==> src/rtl/keyboard_pkg.sv <==
// Shared keyboard definitions: FSM states, note/key widths and mapping helpers.
package keyboard_pkg;

  typedef enum logic [1:0] {
    IDLE = 2'd0,
    PLAY = 2'd1,
    GAP  = 2'd2
  } state_e;

  localparam int unsigned NUM_NOTES = 7;
  localparam int unsigned NOTE_W    = 4;
  localparam int unsigned KEY_W     = 7;
  localparam logic [NOTE_W-1:0] REST = '0;

  // Key pattern for a note; rests and out-of-range codes map to all-dark.
  function automatic logic [KEY_W-1:0] key_slice(
    input logic [NUM_NOTES*KEY_W-1:0] mapping,
    input logic [NOTE_W-1:0]          note
  );
    logic [KEY_W-1:0] pat;
    pat = '0;
    for (int k = 0; k < NUM_NOTES; k++) begin
      if (note == NOTE_W'(k + 1)) pat = mapping[KEY_W*k +: KEY_W];
    end
    return pat;
  endfunction

  // Codes 1..7 are notes; everything else plays as a rest.
  function automatic logic [NOTE_W-1:0] effective_note(input logic [NOTE_W-1:0] note);
    return (note != REST && note <= NOTE_W'(NUM_NOTES)) ? note : REST;
  endfunction

endpackage

==> src/rtl/note_to_key_driver_if.sv <==
// Note command handshake between a song sequencer (master) and the key driver (slave).
interface note_to_key_driver_if #(
  parameter int unsigned DUR_W = 12
);
  logic [keyboard_pkg::NOTE_W-1:0] note_in;
  logic [DUR_W-1:0]                dur_in;
  logic                            note_valid;
  logic                            note_ready;

  modport master (
    output note_in,
    output dur_in,
    output note_valid,
    input  note_ready
  );

  modport slave (
    input  note_in,
    input  dur_in,
    input  note_valid,
    output note_ready
  );
endinterface

==> src/rtl/tick_prescaler.sv <==
// Divides the system clock into a one-cycle tick every DIV cycles; clear restarts the phase.
module tick_prescaler #(
  parameter int unsigned DIV = 10
) (
  input  logic clk,
  input  logic rst_n,
  input  logic clear,
  output logic tick
);

  localparam int unsigned CntW = (DIV > 1) ? $clog2(DIV) : 1;

  logic [CntW-1:0] cnt_q;

  assign tick = (cnt_q == CntW'(DIV - 1));

  // Free-running divider, wrapping on tick and restarting on clear.
  always_ff @(posedge clk or negedge rst_n) begin
    if (!rst_n) begin
      cnt_q <= '0;
    end else if (clear || tick) begin
      cnt_q <= '0;
    end else begin
      cnt_q <= cnt_q + 1'b1;
    end
  end

endmodule

==> src/rtl/note_to_key_driver.sv <==
// Plays timed note commands on the key LEDs: hold the note's key pattern for its
// duration, then a fixed silent gap, then report done and accept the next note.
module note_to_key_driver
  import keyboard_pkg::*;
#(
  parameter int unsigned CLK_HZ    = 100000000,
  parameter int unsigned TICK_HZ   = 1000,
  parameter int unsigned DUR_W     = 12,
  parameter int unsigned GAP_TICKS = 20
) (
  input  logic                       clk,
  input  logic                       rst_n,
  input  logic                       enable,
  note_to_key_driver_if.slave        cmd,
  input  logic [NUM_NOTES*KEY_W-1:0] key_mapping,
  output logic [KEY_W-1:0]           led_out,
  output logic [NOTE_W-1:0]          note_playing,
  output logic                       busy,
  output logic                       done
);

  localparam int unsigned DIV  = CLK_HZ / TICK_HZ;
  localparam int unsigned GapW = (GAP_TICKS > 0) ? $clog2(GAP_TICKS + 1) : 1;
  // Wide enough for both the longest note and the gap, so no compare can wrap.
  localparam int unsigned TcW  = (DUR_W > GapW) ? DUR_W : GapW;

  state_e            state_q, state_d;
  logic [TcW-1:0]    tcnt_q, tcnt_d;
  logic [TcW-1:0]    tcnt_inc;
  logic [DUR_W-1:0]  dur_q, dur_d;
  logic [NOTE_W-1:0] note_q, note_d;
  logic [KEY_W-1:0]  pat_q, pat_d;
  logic              done_q, done_d;
  logic              run_q;
  logic              accept, abort, tick, play_end, gap_end, presc_clear;

  // run_q keeps note_ready low until the first clock after reset release.
  assign cmd.note_ready = run_q & enable & (state_q == IDLE);
  assign accept         = cmd.note_valid & cmd.note_ready;
  assign abort          = !enable && (state_q != IDLE);
  assign tcnt_inc       = tcnt_q + 1'b1;
  assign play_end       = (state_q == PLAY) && tick && (tcnt_inc == TcW'(dur_q));
  assign gap_end        = (state_q == GAP) &&
                          ((GAP_TICKS == 0) || (tick && (tcnt_inc == TcW'(GAP_TICKS))));
  assign presc_clear    = (state_q == IDLE) || abort || play_end;

  tick_prescaler #(
    .DIV (DIV)
  ) u_prescaler (
    .clk   (clk),
    .rst_n (rst_n),
    .clear (presc_clear),
    .tick  (tick)
  );

  // Next-state: accept in IDLE, count ticks in PLAY/GAP, abort when enable drops.
  always_comb begin
    state_d = state_q;
    tcnt_d  = tcnt_q;
    dur_d   = dur_q;
    note_d  = note_q;
    pat_d   = pat_q;
    done_d  = 1'b0;
    unique case (state_q)
      IDLE: begin
        if (accept) begin
          state_d = PLAY;
          tcnt_d  = '0;
          note_d  = effective_note(cmd.note_in);
          dur_d   = (cmd.dur_in == '0) ? DUR_W'(1) : cmd.dur_in;
          pat_d   = key_slice(key_mapping, note_d);
        end
      end
      PLAY: begin
        if (play_end) begin
          state_d = GAP;
          tcnt_d  = '0;
        end else if (tick) begin
          tcnt_d = tcnt_inc;
        end
      end
      GAP: begin
        if (gap_end) begin
          state_d = IDLE;
          tcnt_d  = '0;
          done_d  = 1'b1;
        end else if (tick) begin
          tcnt_d = tcnt_inc;
        end
      end
      default: begin
        state_d = IDLE;
        tcnt_d  = '0;
      end
    endcase
    // Abort wins over any tick-driven transition and suppresses done.
    if (abort) begin
      state_d = IDLE;
      tcnt_d  = '0;
      done_d  = 1'b0;
    end
  end

  // State, counters and latched command.
  always_ff @(posedge clk or negedge rst_n) begin
    if (!rst_n) begin
      state_q <= IDLE;
      tcnt_q  <= '0;
      dur_q   <= '0;
      note_q  <= REST;
      pat_q   <= '0;
      done_q  <= 1'b0;
      run_q   <= 1'b0;
    end else begin
      state_q <= state_d;
      tcnt_q  <= tcnt_d;
      dur_q   <= dur_d;
      note_q  <= note_d;
      pat_q   <= pat_d;
      done_q  <= done_d;
      run_q   <= 1'b1;
    end
  end

  // Outputs decode from state so an asynchronous reset darkens the LEDs at once.
  always_comb begin
    led_out      = (state_q == PLAY) ? pat_q : '0;
    note_playing = (state_q == PLAY) ? note_q : REST;
    busy         = (state_q != IDLE);
    done         = done_q;
  end

endmodule

==> src/flat_wrapper.sv <==
// flat-port wrapper written by rule: the top's interface ports become plain ports
module note_to_key_driver_flat import keyboard_pkg::*;
#(
  parameter int unsigned CLK_HZ    = 100000000,
  parameter int unsigned TICK_HZ   = 1000,
  parameter int unsigned DUR_W     = 12,
  parameter int unsigned GAP_TICKS = 20
)
  (clk, rst_n, enable, key_mapping, led_out, note_playing, busy, done, cmd_note_in, cmd_dur_in, cmd_note_valid, cmd_note_ready);
  note_to_key_driver_if #(.DUR_W(DUR_W)) cmd_i ();
  input  logic clk;
  input  logic rst_n;
  input  logic enable;
  input  logic [NUM_NOTES*KEY_W-1:0] key_mapping;
  output logic [KEY_W-1:0] led_out;
  output logic [NOTE_W-1:0] note_playing;
  output logic busy;
  output logic done;
  input wire logic [$bits(cmd_i.note_in)-1:0] cmd_note_in;
  input wire logic [$bits(cmd_i.dur_in)-1:0] cmd_dur_in;
  input wire logic [$bits(cmd_i.note_valid)-1:0] cmd_note_valid;
  output wire logic [$bits(cmd_i.note_ready)-1:0] cmd_note_ready;
  assign cmd_i.note_in = cmd_note_in;
  assign cmd_i.dur_in = cmd_dur_in;
  assign cmd_i.note_valid = cmd_note_valid;
  assign cmd_note_ready = cmd_i.note_ready;
  note_to_key_driver #(.CLK_HZ(CLK_HZ), .TICK_HZ(TICK_HZ), .DUR_W(DUR_W), .GAP_TICKS(GAP_TICKS)) u_core (.clk(clk), .rst_n(rst_n), .enable(enable), .cmd(cmd_i), .key_mapping(key_mapping), .led_out(led_out), .note_playing(note_playing), .busy(busy), .done(done));
endmodule
==> config.mk <==
export PLATFORM = ihp-sg13g2
export DESIGN_NAME = note_to_key_driver_flat
export DESIGN_NICKNAME = d
export VERILOG_FILES = /design/src/rtl/keyboard_pkg.sv /design/src/rtl/note_to_key_driver_if.sv /design/src/rtl/tick_prescaler.sv /design/src/rtl/note_to_key_driver.sv /design/src/flat_wrapper.sv
export SDC_FILE = /design/constraint.sdc
export NUM_CORES = 1
export LEC_CHECK = 0
export BUFFER_PORTS_ARGS = -buffer_cell sg13g2_buf_2
export CORE_MARGIN = 20
export CORE_UTILIZATION = 55
export DETAILED_ROUTE_END_ITERATION = 7
export GPL_ROUTABILITY_DRIVEN = 0
export PLACE_DENSITY = 0.92
export SKIP_CTS_REPAIR_TIMING = 1
export SLEW_MARGIN = 20
export SYNTH_ARGS = -nofsm -noshare
export SYNTH_HDL_FRONTEND = slang
export SYNTH_HIERARCHICAL = 1
export SYNTH_SLANG_ARGS = --single-unit
==> constraint.sdc <==
create_clock -name clk -period 2 [get_ports clk]
set_input_delay 0.5 -clock clk [delete_from_list [all_inputs] [get_ports clk]]
set_output_delay 0.5 -clock clk [all_outputs]
set_load 0.02 [all_outputs]
* After elaboration in Yosys (flattened, before gate mapping) *
Cells that the tools add are included.
W data, S select, Z words.

storage, ports and cells
  register bits after elaboration = 56
  bits of input ports = 69
  logic and storage cells = 71
  output and inout bits = 14

operators by class
  bitwise operators = 3
  mux-type cells = 26
  eq/ne operators = 15
  $add $sub $neg = 2
  reduce and logical (&&, ||, !) cells = 16
  magnitude comparators = 1

operator list
  operator                 count
  $mux W12                 6
  $mux W7                  8
  $pmux W12 S3             1
  $add A17 B1 Y17 const B  1
  $eq A17 B17 Y1 const B   1
  $mux W17                 1
  $eq A4 B3 Y1 const B     4
  $add A12 B1 Y12 const B  1
  $eq A12 B12 Y1           1
  $eq A12 B5 Y1 const B    1
  $logic_not A12 Y1        1
  $ne A3 B1 Y1 const B     3
  $eq A4 B2 Y1 const B     2
  $mux W2                  4
  $mux W4                  2
  $logic_and A1 B1 Y1      6
  $pmux W2 S3              1
  $eq A4 B1 Y1 const B     1
  $le A4 B3 Y1 const B     1
  $reduce_bool A4 Y1       1
  $and A1 B1 Y1            3
  $logic_or A1 B1 Y1       3
  $mux W1                  3
  $reduce_and A3 Y1        1
  other kinds (6)          6

* Longest topological paths before layout *
Gate-level depths: netlist of the first run.

  depth in word-level cells = 11
  mapped depth = 12
  mapped depth without buffers = 10

* Cells and area by module *
Netlist of the first run, hierarchy kept.

modules (own cells, without submodules)
  module              seq. area each (µm²)  instances  area each (µm²)  cells each
  note_to_key_driver  1861.6                1          4568.4           286
  tick_prescaler      832.8                 1          1547.7           88

* Least setup slack after synthesis of the first run *
Ideal clock, no wire load.

  kind = register -> register
  start point = reg u_core.u_prescaler.cnt_q[0]
  end point = reg u_core.u_prescaler.cnt_q[12]
  arrival = 1.747 ns
  required time = 1.881 ns
  buffers on the path = 2
  cell stages (with the launch flop) = 13
  library setup time = 0.119 ns
  setup slack = 0.134 ns
  path through = dfrbpq_1 -> and4_1 -> buf_1 -> nand2_1 -> nor3_1 -> nand3_1 -> nor4_1 -> nand4_1 -> nand3_1 -> inv_1 -> o21ai_1 -> buf_8 -> nor2_1

on the way
  longest elaborated chain between the ends = 6
  elaborated cells between the ends (all ways) = 7

RTL lines
  what                              RTL line                  RTL
  start: declaration                tick_prescaler.sv:13      logic [CntW-1:0] cnt_q;
  start signal: assignment          tick_prescaler.sv:24      cnt_q <= cnt_q + 1'b1;
  $eq A17 B17 Y1                    tick_prescaler.sv:15      assign tick = (cnt_q == CntW'(DIV - 1));
  net u_core.tick                   note_to_key_driver.sv:35  logic accept, abort, tick, play_end, gap_end, presc_clear;
  $logic_and A1 B1 Y1 (2 in a row)  note_to_key_driver.sv:42  assign play_end = (state_q == PLAY) && tick && (tcnt_inc == TcW'(dur_q));
  $logic_or A1 B1 Y1                note_to_key_driver.sv:45  assign presc_clear = (state_q == IDLE) || abort || play_end;
  net u_core.presc_clear            note_to_key_driver.sv:35
  $logic_or A1 B1 Y1                tick_prescaler.sv:21      end else if (clear || tick) begin
  $mux W17                          tick_prescaler.sv:21

The timed path passes the listed nets, and every way through them passes these cells.
A chain may end at the register's enable or synchronous reset.

* Worst setup path after layout of the first run *
  start point = reg u_core.u_prescaler.cnt_q[8]
  end point = reg u_core.tcnt_q[4]

on the way
  longest elaborated chain between the ends = 6
  elaborated cells between the ends (all ways) = 10

RTL lines
  what                                           RTL line                                            RTL
  $eq A17 B17 Y1 (*)                             tick_prescaler.sv:15
  net u_core.tick                                note_to_key_driver.sv:35
  $logic_and A1 B1 Y1, on equally long branches  note_to_key_driver.sv:44, note_to_key_driver.sv:42
  $logic_and A1 B1 Y1, on equally long branches  note_to_key_driver.sv:43, note_to_key_driver.sv:42
  $mux W12, on equally long branches             note_to_key_driver.sv:83, note_to_key_driver.sv:75
  $pmux W12 S3 (*)                               note_to_key_driver.sv:64                            unique case (state_q)
  $mux W12 (*)                                   note_to_key_driver.sv:97                            if (abort) begin
  end signal: assignment                         note_to_key_driver.sv:116                           tcnt_q <= tcnt_d;
  end: declaration                               note_to_key_driver.sv:28                            logic [TcW-1:0] tcnt_q, tcnt_d;

Mark *: on every way through the listed nets, which the timed path passes. The rest lies on a longest branch.

==> summary.md, run 1 <==
| Metric | Value |
|---|---|
| Outcome | finished, final reports clean |
| Most common library cell in the layout ignoring fill and taps | buf_2 |
| Ratio of cells with drive above 1 in the final layout | 20.5% |
| H-tree depth | 3 |
| CP max stage cell | dfrbpq_1 |
| Final antenna-violating net count | 0 |
| N_taps | 0 |
| Setup TNS | 0 ns |
| Initial DRC count | 325 |
| Startpoint types | flop |
| Nets | 547 |
| Layout Area Growth over Synthesis | 14.7% |
| Clock Power Share | 16.4% |
| Area leader, netlist | dfrbpq_1 |
| Highest clock rate | 0.544 GHz |
| Design Area, Final | 7010 µm² |
| Final setup viols | 0 |
| Power Density | 333 nW/µm² |
| IO buf count | 81 |
| Number of detailed-route iterations in the first pass | 4 |
| Crit. End Element | flop |
| Synth top area cells | dfrbpq_1 (44%), mux2_1 (6.5%), nor2_1 (4.4%), a21oi_1 (4.0%), xor2_1 (3.6%) |
| Antenna violations before repair | 0 |
| Worst EP required | 2.12 ns |
| Fin. Hold Viols | 0 |
| Yosys cell types | 34 |
| Die height | 145 µm |
| Post-Synthesis Cells | 374 |
| Net Sw Power | 409 µW |
| I/O pin cnt | 83 |
| Core area | 10,700 µm² |
| Number of global-route vias before repair | 3,125 |
| Max IR drop VDD | 4890 µV |
| Synthesis Warnings | 5 |
| Via count | 3,120 |
| Switch share | 17.5% |
| Max Fanout on Critical Path | 4 |
| Worst Path Buf+Inv | 0 |
| First-pass GRT wire length | 19,900 µm |
| Avg Inst Size Synth | 16.4 µm² |
| Max-slew headroom | 85.0% |
| Max-Cap Viols | 0 |
| Crit-path max cell delay | 0.21 ns |
| Max Buffers Root-to-Sink | 2 |
| Clk_skew | 0.00437 ns |
| Gr usage total | 8.16% |
| Die X | 145 µm |
| Die area | 21,200 µm² |
| CP Class | flop to flop |
| Sequential share of power | 70.3% |
| TritonCTS clock tree | done |
| Worst-Margin Slew | 0.375 ns |
| Final cycle utilization of the critical path | 91.9% |
| Layout Utilization | 65.4% |
| Yosys reg bits | 55 |
| Combinational Power Share | 13.3% |
| Commonest cells after routing, fill and taps aside | buf_2 (84), dfrbpq_1 (55), nor2_1 (37), buf_1 (28), a21oi_1 (27) |
| Rows | 27 |
| WL/cell | 26.8 µm |
| Root Driver | buf_4 |
| Cell-internal power | 1.93 mW |
| # diodes | 0 |
| Initial Util | 57.0% |
| Hold crit path type | flop to flop |
| Largest net degree at the start of global routing | 9 |
| Mapped Area | 6120 µm² |
| CTS sink count | 55 |
| Placed inst area | 6860 µm² |
| Critical Path AT | 1.96 ns |
| Final max-slew violation count | 0 |
| Worst-path clk slew | 0.05 ns |
| Crit path cell chain | nor4_1 > nand4_1 > nor3_2 > nand3_1 > or2_1 > nor4_1 > nand4_1 > a22oi_1 > a21oi_1 > a21o_1 |
| Critical path's top delay family | simple AND/OR/NAND/NOR gates |
| DP Wirelength | 10,500 µm |
| Post-synthesis sequential area ratio | 44.1% |
| Static Leakage | 270 nW |
| Final wirelength | 12,800 µm |
| Synth top area share | 44.1% |
| DR vias/cell | 6.54 |
| Syn Nets | 443 |
| Max-fanout violation count | 0 |
| TritonCTS buffer count | 9 |
| Drc violations | 0 |
| Later-pin clock latency in the skew report | 0.23 ns |
| Min Tclk post-route | 1.84 ns |
| Remaining global-route overflow | 0 |
-- final timing paths --
path | startpoint | cells after the start | end | slack (ns)
min in group asynchronous | rst_n | 1 | u_core/dur_q[5] | 0.46
hold reg to reg | u_core/pat_q[4] | 2 | u_core/pat_q[4] | 0.29
max in group asynchronous | rst_n | 3 | u_core/u_prescaler/cnt_q[8] | 1.04
setup / recovery | u_core/u_prescaler/cnt_q[8] | 10 | u_core/tcnt_q[4] | 0.16
setup reg to reg | u_core/u_prescaler/cnt_q[8] | 10 | u_core/tcnt_q[4] | 0.16
hold / removal | u_core/pat_q[4] | 2 | u_core/pat_q[4] | 0.29
-- Yosys cell counts --
master,number
dfrbpq_1,55
nor2_1,37
a21oi_1,27
mux2_1,22
and2_1,21
nand2_1,21
inv_1,18
nand3_1,16
xor2_1,15
nor3_1,14
buf_1,13
o21ai_1,13
nand4_1,12
nor2b_1,12
nor4_1,11
xnor2_1,10
a21o_1,9
a22oi_1,6
nand2b_1,6
mux4_1,5
or3_1,5
and4_1,4
buf_8,4
a221oi_1,3
and3_1,3
or2_1,3
or3_2,2
buf_2,1
buf_4,1
nand2_2,1
nand3b_1,1
nor4_2,1
tiehi,1
tielo,1
-- through the flow --
step / setup WS, ns / hold slack (ns) / cells / total power, mW
final: 0.161 / 0.291 / 477 / 2.34
after global routing: -0.0105 / 0.311 / 477 / 2.41
after CTS: 0.0509 / 0.292 / 476 / 2.34
after detailed placement: 0.0674 / 0.279 / 466 / 1.96
after global placement: 0.207 / 0.272 / 466 / 1.95
after floorplan: 0.134 / 0.262 / 374 / 1.84
-- tightest hold or removal path: stages, from the launching register on --
cell	delay [ns]
dfrbpq_1	0.19
nand2_1	0.04
o21ai_1	0.04
-- per-layer routing --
layer	wire [µm]	vias up	global-route usage, %	part of all wire (%)
Metal1	-	1561	-	-
Metal2	6420	1432	20.5	50
Metal3	5770	127	13.0	45
Metal4	590	0	0.0652	4.6
Metal5	0	-	0	0
-- flip-flops by register name (all words and copies together) (netlist names) --
| name | count |
|---|---|
| u_core/note_q | 3 |
| u_core/pat_q | 7 |
| u_core/done | 1 |
| u_core/u_prescaler/cnt_q | 17 |
| u_core/state_q | 2 |
| u_core/run_q | 1 |
| u_core/tcnt_q | 12 |
| u_core/dur_q | 12 |
-- cell type report --
cell class	instances	area, µm²
clock buffers	9	131
repair buffers	112	965
tie cells	2	14.5
fillers	528	3720
inverters	18	98.0
clock inverters	1	5.44
multi-input cells	280	3100
flip-flops and latches	55	2690
-- cell families (layout without fill, tap and decap cells) --
group	Yosys count	count (layout)	synth area share, %
flip-flops	55	55	44.1
multiplexers	27	27	9.64
AND/OR/NAND/NOR	170	170	25.5
XOR/XNOR	25	25	5.93
AO/OA/AOI/OAI	58	58	9.58
buffers and inverters	37	140	5.07
other	2	2	0.237
-- power by group through the flow --
stage / Sequential (mW) / Clock (mW) / Combinational (mW)
final: 1.64 / 0.383 / 0.311
after CTS: 1.64 / 0.392 / 0.307
after detailed placement: 1.66 / 0 / 0.303
after floorplan: 1.64 / 0 / 0.197
after global routing: 1.65 / 0.428 / 0.335
after global placement: 1.66 / 0 / 0.289
Power figures use the tool's default switching activity.
==> run 2: changes to the inputs <==
--- a/config.mk
+++ b/config.mk
@@ -11,6 +11,7 @@
 export DETAILED_ROUTE_END_ITERATION = 7
 export GPL_ROUTABILITY_DRIVEN = 0
 export PLACE_DENSITY = 0.92
+export SETUP_SLACK_MARGIN = 0.3
 export SKIP_CTS_REPAIR_TIMING = 1
 export SLEW_MARGIN = 20
 export SYNTH_ARGS = -nofsm -noshare
==> run 2 against run 1 <==
  * Die area unchanged
  * Clock-buffer cell count unchanged
  * Critical path depth unchanged
  * Register-to-register slack improved by 0.099 ns
  * Combinational power about the same
  * Clock power increased by 3%
  * Sequential power about the same
  * Routed wire length increased by 0.67%
  * Highest routed layer unchanged
==> summary.md, run 2 (synthesis results as in run 1) <==
| Metric | Value |
|---|---|
| Outcome | finished, final reports clean |
| Fin. Hold Viols | 0 |
| Static Leakage | 259 nW |
| Worst-path clk slew | 0.06 ns |
| Most common library cell in the layout ignoring fill and taps | buf_2 |
| Biggest register | u_core/u_prescaler/cnt_q |
| DP Wirelength | 10,100 µm |
| Non-Filler Instances | 494 |
| Antenna violations before repair | 0 |
| Highest clock rate | 0.575 GHz |
| Min Tclk post-route | 1.74 ns |
| Clk_skew | 0.00961 ns |
| Max-Cap Viols | 0 |
| Largest net degree at the start of global routing | 9 |
| Die height | 145 µm |
| TritonCTS clock tree | done |
| Remaining global-route overflow | 0 |
| Die area | 21,200 µm² |
| Drc violations | 0 |
| Die X | 145 µm |
| Min Hold Slack | 0.286 ns |
| Root Driver | buf_4 |
| Startpoint types | flop |
| Final wirelength | 12,900 µm |
| Core area | 10,700 µm² |
| Max IR drop VDD | 3440 µV |
| N_taps | 0 |
| Ratio of cells with drive above 1 in the final layout | 24.9% |
| Worst-Margin Slew | 0.369 ns |
| Number of global-route vias before repair | 3,035 |
| Final setup viols | 0 |
| CP Class | flop to flop |
| Max-fanout violation count | 0 |
| Via count | 3,128 |
| Initial Util | 57.0% |
| Rows | 27 |
| IO buf count | 81 |
| Initial DRC count | 226 |
| Flop2flop setup slack | 0.26 ns |
| Worst EP required | 2.11 ns |
| H-tree depth | 3 |
| Gr usage total | 7.85% |
| Commonest cells after routing, fill and taps aside | buf_2 (85), dfrbpq_1 (48), buf_1 (42), nor2_1 (32), a21oi_1 (26) |
| Layout Area Growth over Synthesis | 18.3% |
| CTS sink count | 55 |
| Final cycle utilization of the critical path | 87.0% |
| Placed cells | 464 |
| Max FFs per register | 17 |
| Design Area, Final | 7240 µm² |
| Final max-slew violation count | 0 |
| First-pass GRT wire length | 19,300 µm |
| Biggest regs | u_core/u_prescaler/cnt_q x17, u_core/dur_q x12, u_core/tcnt_q x12 |
| Crit. End Element | flop |
| # diodes | 0 |
| Hold crit path type | flop to flop |
| Max Buffers Root-to-Sink | 2 |
| TritonCTS buffer count | 9 |
| Max-slew headroom | 85.3% |
| Nets | 564 |
| Placed inst area | 6860 µm² |
| WL/cell | 26.1 µm |
| Final antenna-violating net count | 0 |
| Later-pin clock latency in the skew report | 0.24 ns |
| I/O pin cnt | 83 |
| Number of detailed-route iterations in the first pass | 4 |
| Unrepaired setup endpoints after global routing | yes |
| Power Density | 324 nW/µm² |
| DR vias/cell | 6.33 |
| Max Fanout on Critical Path | 8 |
| Setup TNS | 0 ns |
| Critical Path AT | 1.85 ns |
## run 2: layer usage
metal / up-vias / wire [µm] / track usage [%]
Metal5: - / 0 / 0
Metal4: 0 / 483 / 0
Metal3: 103 / 6130 / 13.3
Metal2: 1431 / 6260 / 18.7
Metal1: 1594 / - / -
## run 2: worst max-delay path, cell delays in order (launching register included)
cell,delay [ns]
dfrbpq_1,0.25
nand4_1,0.23
nor4_2,0.28
nand4_1,0.16
nand3_1,0.06
nand4_1,0.16
nand3_1,0.10
inv_1,0.06
o21ai_1,0.10
buf_4,0.18
a21oi_1,0.04
## run 2: stage by stage
step                      util (%)  setup slack, ns  total power, mW
after detailed placement      63.9           0.0899             1.96
final                         67.5            0.260             2.34
after global routing          67.5            0.116             2.42
after CTS                     65.2           0.0820             2.34
after floorplan                  -            0.307             1.84
after global placement        63.9            0.180             1.95
## run 2: power breakdown
part / total [mW] / internal (mW) / switching [mW]
Clock: 0.396 / 0.168 / 0.228
Sequential: 1.64 / 1.60 / 0.0447
Combinational: 0.309 / 0.166 / 0.143
## run 2: final timing paths
path / start / end / depth (start not counted)
setup / recovery: u_core/tcnt_q[3] / u_core/u_prescaler/cnt_q[15] / 10
hold / removal: u_core/note_q[1] / u_core/note_q[1] / 2
setup reg to reg: u_core/tcnt_q[3] / u_core/u_prescaler/cnt_q[15] / 10
hold reg to reg: u_core/note_q[1] / u_core/note_q[1] / 2
max in group asynchronous: rst_n / u_core/tcnt_q[6] / 3
min in group asynchronous: rst_n / u_core/dur_q[3] / 1
## run 2: final cells by class
class	count	area [µm²]
repair buffers	129	1100
fillers	514	3490
tie cells	2	14.5
clock buffers	9	131
multi-input cells	280	3180
inverters	18	98.0
flip-flops and latches	55	2710
clock inverters	1	5.44
==> run 3: changes to the inputs <==
--- a/config.mk
+++ b/config.mk
@@ -10,7 +10,7 @@
 export CORE_UTILIZATION = 55
 export DETAILED_ROUTE_END_ITERATION = 7
 export GPL_ROUTABILITY_DRIVEN = 0
-export PLACE_DENSITY = 0.92
+export PLACE_DENSITY = 0.82
 export SETUP_SLACK_MARGIN = 0.3
 export SKIP_CTS_REPAIR_TIMING = 1
 export SLEW_MARGIN = 20
==> run 3 against run 2 <==
  * Routed wire length down 4.7%
  * First-iteration DRC count down 4.4%
  * Via count down 4.0%
  * Non-clock buffer count down 12
  * Die area unchanged
  * Hold slack better by 0.0041 ns
  * Clock skew down 0.0020 ns
  * Cell count down 2.4%
  * Critical endpoint is now u_core/tcnt_q[5]
  * Largest power group unchanged
==> summary.md, run 3 (synthesis results as in run 1) <==
| Metric | Value |
|---|---|
| Most frequent CP cell | nor3_1 |
| Core area | 10,700 µm² |
| Critical path's top delay family | simple AND/OR/NAND/NOR gates |
| Max-fanout violation count | 0 |
| Static Leakage | 263 nW |
| Setup TNS | 0 ns |
| Fin. Hold Viols | 0 |
| Hold Path Cell Cnt | 2 |
| Worst r2r src | u_core/tcnt_q[1] |
| Die X | 145 µm |
| Remaining global-route overflow | 0 |
| Nets | 552 |
| Biggest register | u_core/u_prescaler/cnt_q |
| Gr usage total | 7.82% |
| Clk_skew | 0.00760 ns |
| Total power | 2.34 mW |
| Critical Path AT | 1.84 ns |
| Crit. End Element | flop |
| Crit path from | u_core/tcnt_q[1] |
| Biggest regs | u_core/u_prescaler/cnt_q x17, u_core/dur_q x12, u_core/tcnt_q x12 |
| Die height | 145 µm |
| Highest clock rate | 0.582 GHz |
| DP Wirelength | 9910 µm |
| Worst Path Buf+Inv | 2 |
| Worst EP required | 2.12 ns |
| Power Density | 327 nW/µm² |
| Max FFs per register | 17 |
| Die area | 21,200 µm² |
| I/O pin cnt | 83 |
| Later-pin clock latency in the skew report | 0.23 ns |
| Layout Area Growth over Synthesis | 17.1% |
| DR vias/cell | 6.23 |
| Max Buffers Root-to-Sink | 2 |
| GR peak layer | Metal2 |
| Antenna violations before repair | 0 |
| Max IR drop VDD | 9050 µV |
| Min Tclk post-route | 1.72 ns |
| Final cycle utilization of the critical path | 85.9% |
| Final wirelength | 12,300 µm |
| Startpoint types | flop |
| Drc violations | 0 |
| Most common library cell in the layout ignoring fill and taps | buf_2 |
| Ratio of cells with drive above 1 in the final layout | 25.1% |
| Fillers | 527 |
| Metal4 global-route usage | 0.196% |
| Final antenna-violating net count | 0 |
| Worst-path clk slew | 0.05 ns |
| Stages on worst setup path | 10 |
| Outcome | finished, final reports clean |
| Initial Util | 57.0% |
| CP Class | flop to flop |
| CP max stage cell | dfrbpq_1 |
| First-pass GRT wire length | 19,200 µm |
| GR Layer Usage Metal2 | 17.3% |
| Via count | 3,002 |
| GR Layer Usage Metal3 | 14.1% |
| TritonCTS clock tree | done |
| Max-slew headroom | 85.4% |
| Final setup viols | 0 |
| Root Driver | buf_4 |
| Max-Cap Viols | 0 |
| IO buf count | 81 |
| Final max-slew violation count | 0 |
| H-tree depth | 3 |
| Crit path cell chain | nand3_1 > buf_1 > nor3_1 > mux2_1 > a21oi_1 > nand4_1 > buf_2 > nand2_2 > and2_2 > nor3_1 |
| Rows | 27 |
| Reg2Reg Depth | 10 |
| Unrepaired setup endpoints after global routing | yes |
| # diodes | 0 |
| Min Hold Slack | 0.291 ns |
| Hold crit path type | flop to flop |
| Layout Utilization | 66.7% |
| CTS sink count | 55 |
| Commonest cells after routing, fill and taps aside | buf_2 (82), dfrbpq_1 (48), nor2_1 (34), buf_1 (33), a21oi_1 (23) |
| Largest net degree at the start of global routing | 9 |
| Max Fanout on Critical Path | 8 |
| WL/cell | 25.4 µm |
| Number of detailed-route iterations in the first pass | 4 |
| Design Area, Final | 7160 µm² |
| Crit-path max cell delay | 0.25 ns |
| Worst-Margin Slew | 0.367 ns |
| TritonCTS buffer count | 9 |
| Worst min-delay path startpoint | u_core/note_q[2] |
| N_taps | 0 |
| Number of global-route vias before repair | 3,103 |
| Initial DRC count | 216 |
| Placed inst area | 6850 µm² |
## run 3: changes by cell type in the layout (fill, tap and decap cells not counted), sizes merged
cell / delta
buf: -12
## run 3: area by class of cell
cell class | instances | area [µm²] | share of cell area, %
clock buffers | 9 | 131 | 1.82
clock inverters | 1 | 5.44 | 0.0760
inverters | 18 | 98.0 | 1.37
multi-input cells | 280 | 3190 | 44.6
flip-flops and latches | 55 | 2710 | 37.8
tie cells | 2 | 14.5 | 0.203
repair buffers | 117 | 1010 | 14.1
## run 3: routing by layer
layer	part of all wire (%)	wire, µm
Metal3	50	6120
Metal5	0.016	2
Metal4	2.7	337
Metal2	47	5800
## run 3: worst register-to-register path: cells and delay by family, from the launching register on
kind	cells	stage delay, ns
AO/OA/AOI/OAI	1	0.09
multiplexers	1	0.20
flip-flops	1	0.25
AND/OR/NAND/NOR	6	0.81
buffers and inverters	2	0.26
## run 3: final timing paths
kind,to,slack (ns)
setup reg to reg,u_core/tcnt_q[5],0.28
hold / removal,u_core/note_q[2],0.29
hold reg to reg,u_core/note_q[2],0.29
setup / recovery,u_core/tcnt_q[5],0.28
max in group asynchronous,u_core/u_prescaler/cnt_q[13],0.97
min in group asynchronous,u_core/tcnt_q[2],0.50
## run 3: through the flow
step,worst slack [ns],cells
global route,0.172,482
detailed placement,0.0678,463
global placement,0.266,463
floorplan,0.307,374
CTS,0.0551,473
finish,0.281,482
## run 3: power breakdown
part	internal (mW)	total, mW	switching [mW]
logic	0.165	0.305	0.140
registers	1.60	1.64	0.0453
clock network	0.168	0.394	0.226
total	1.93	2.34	0.411
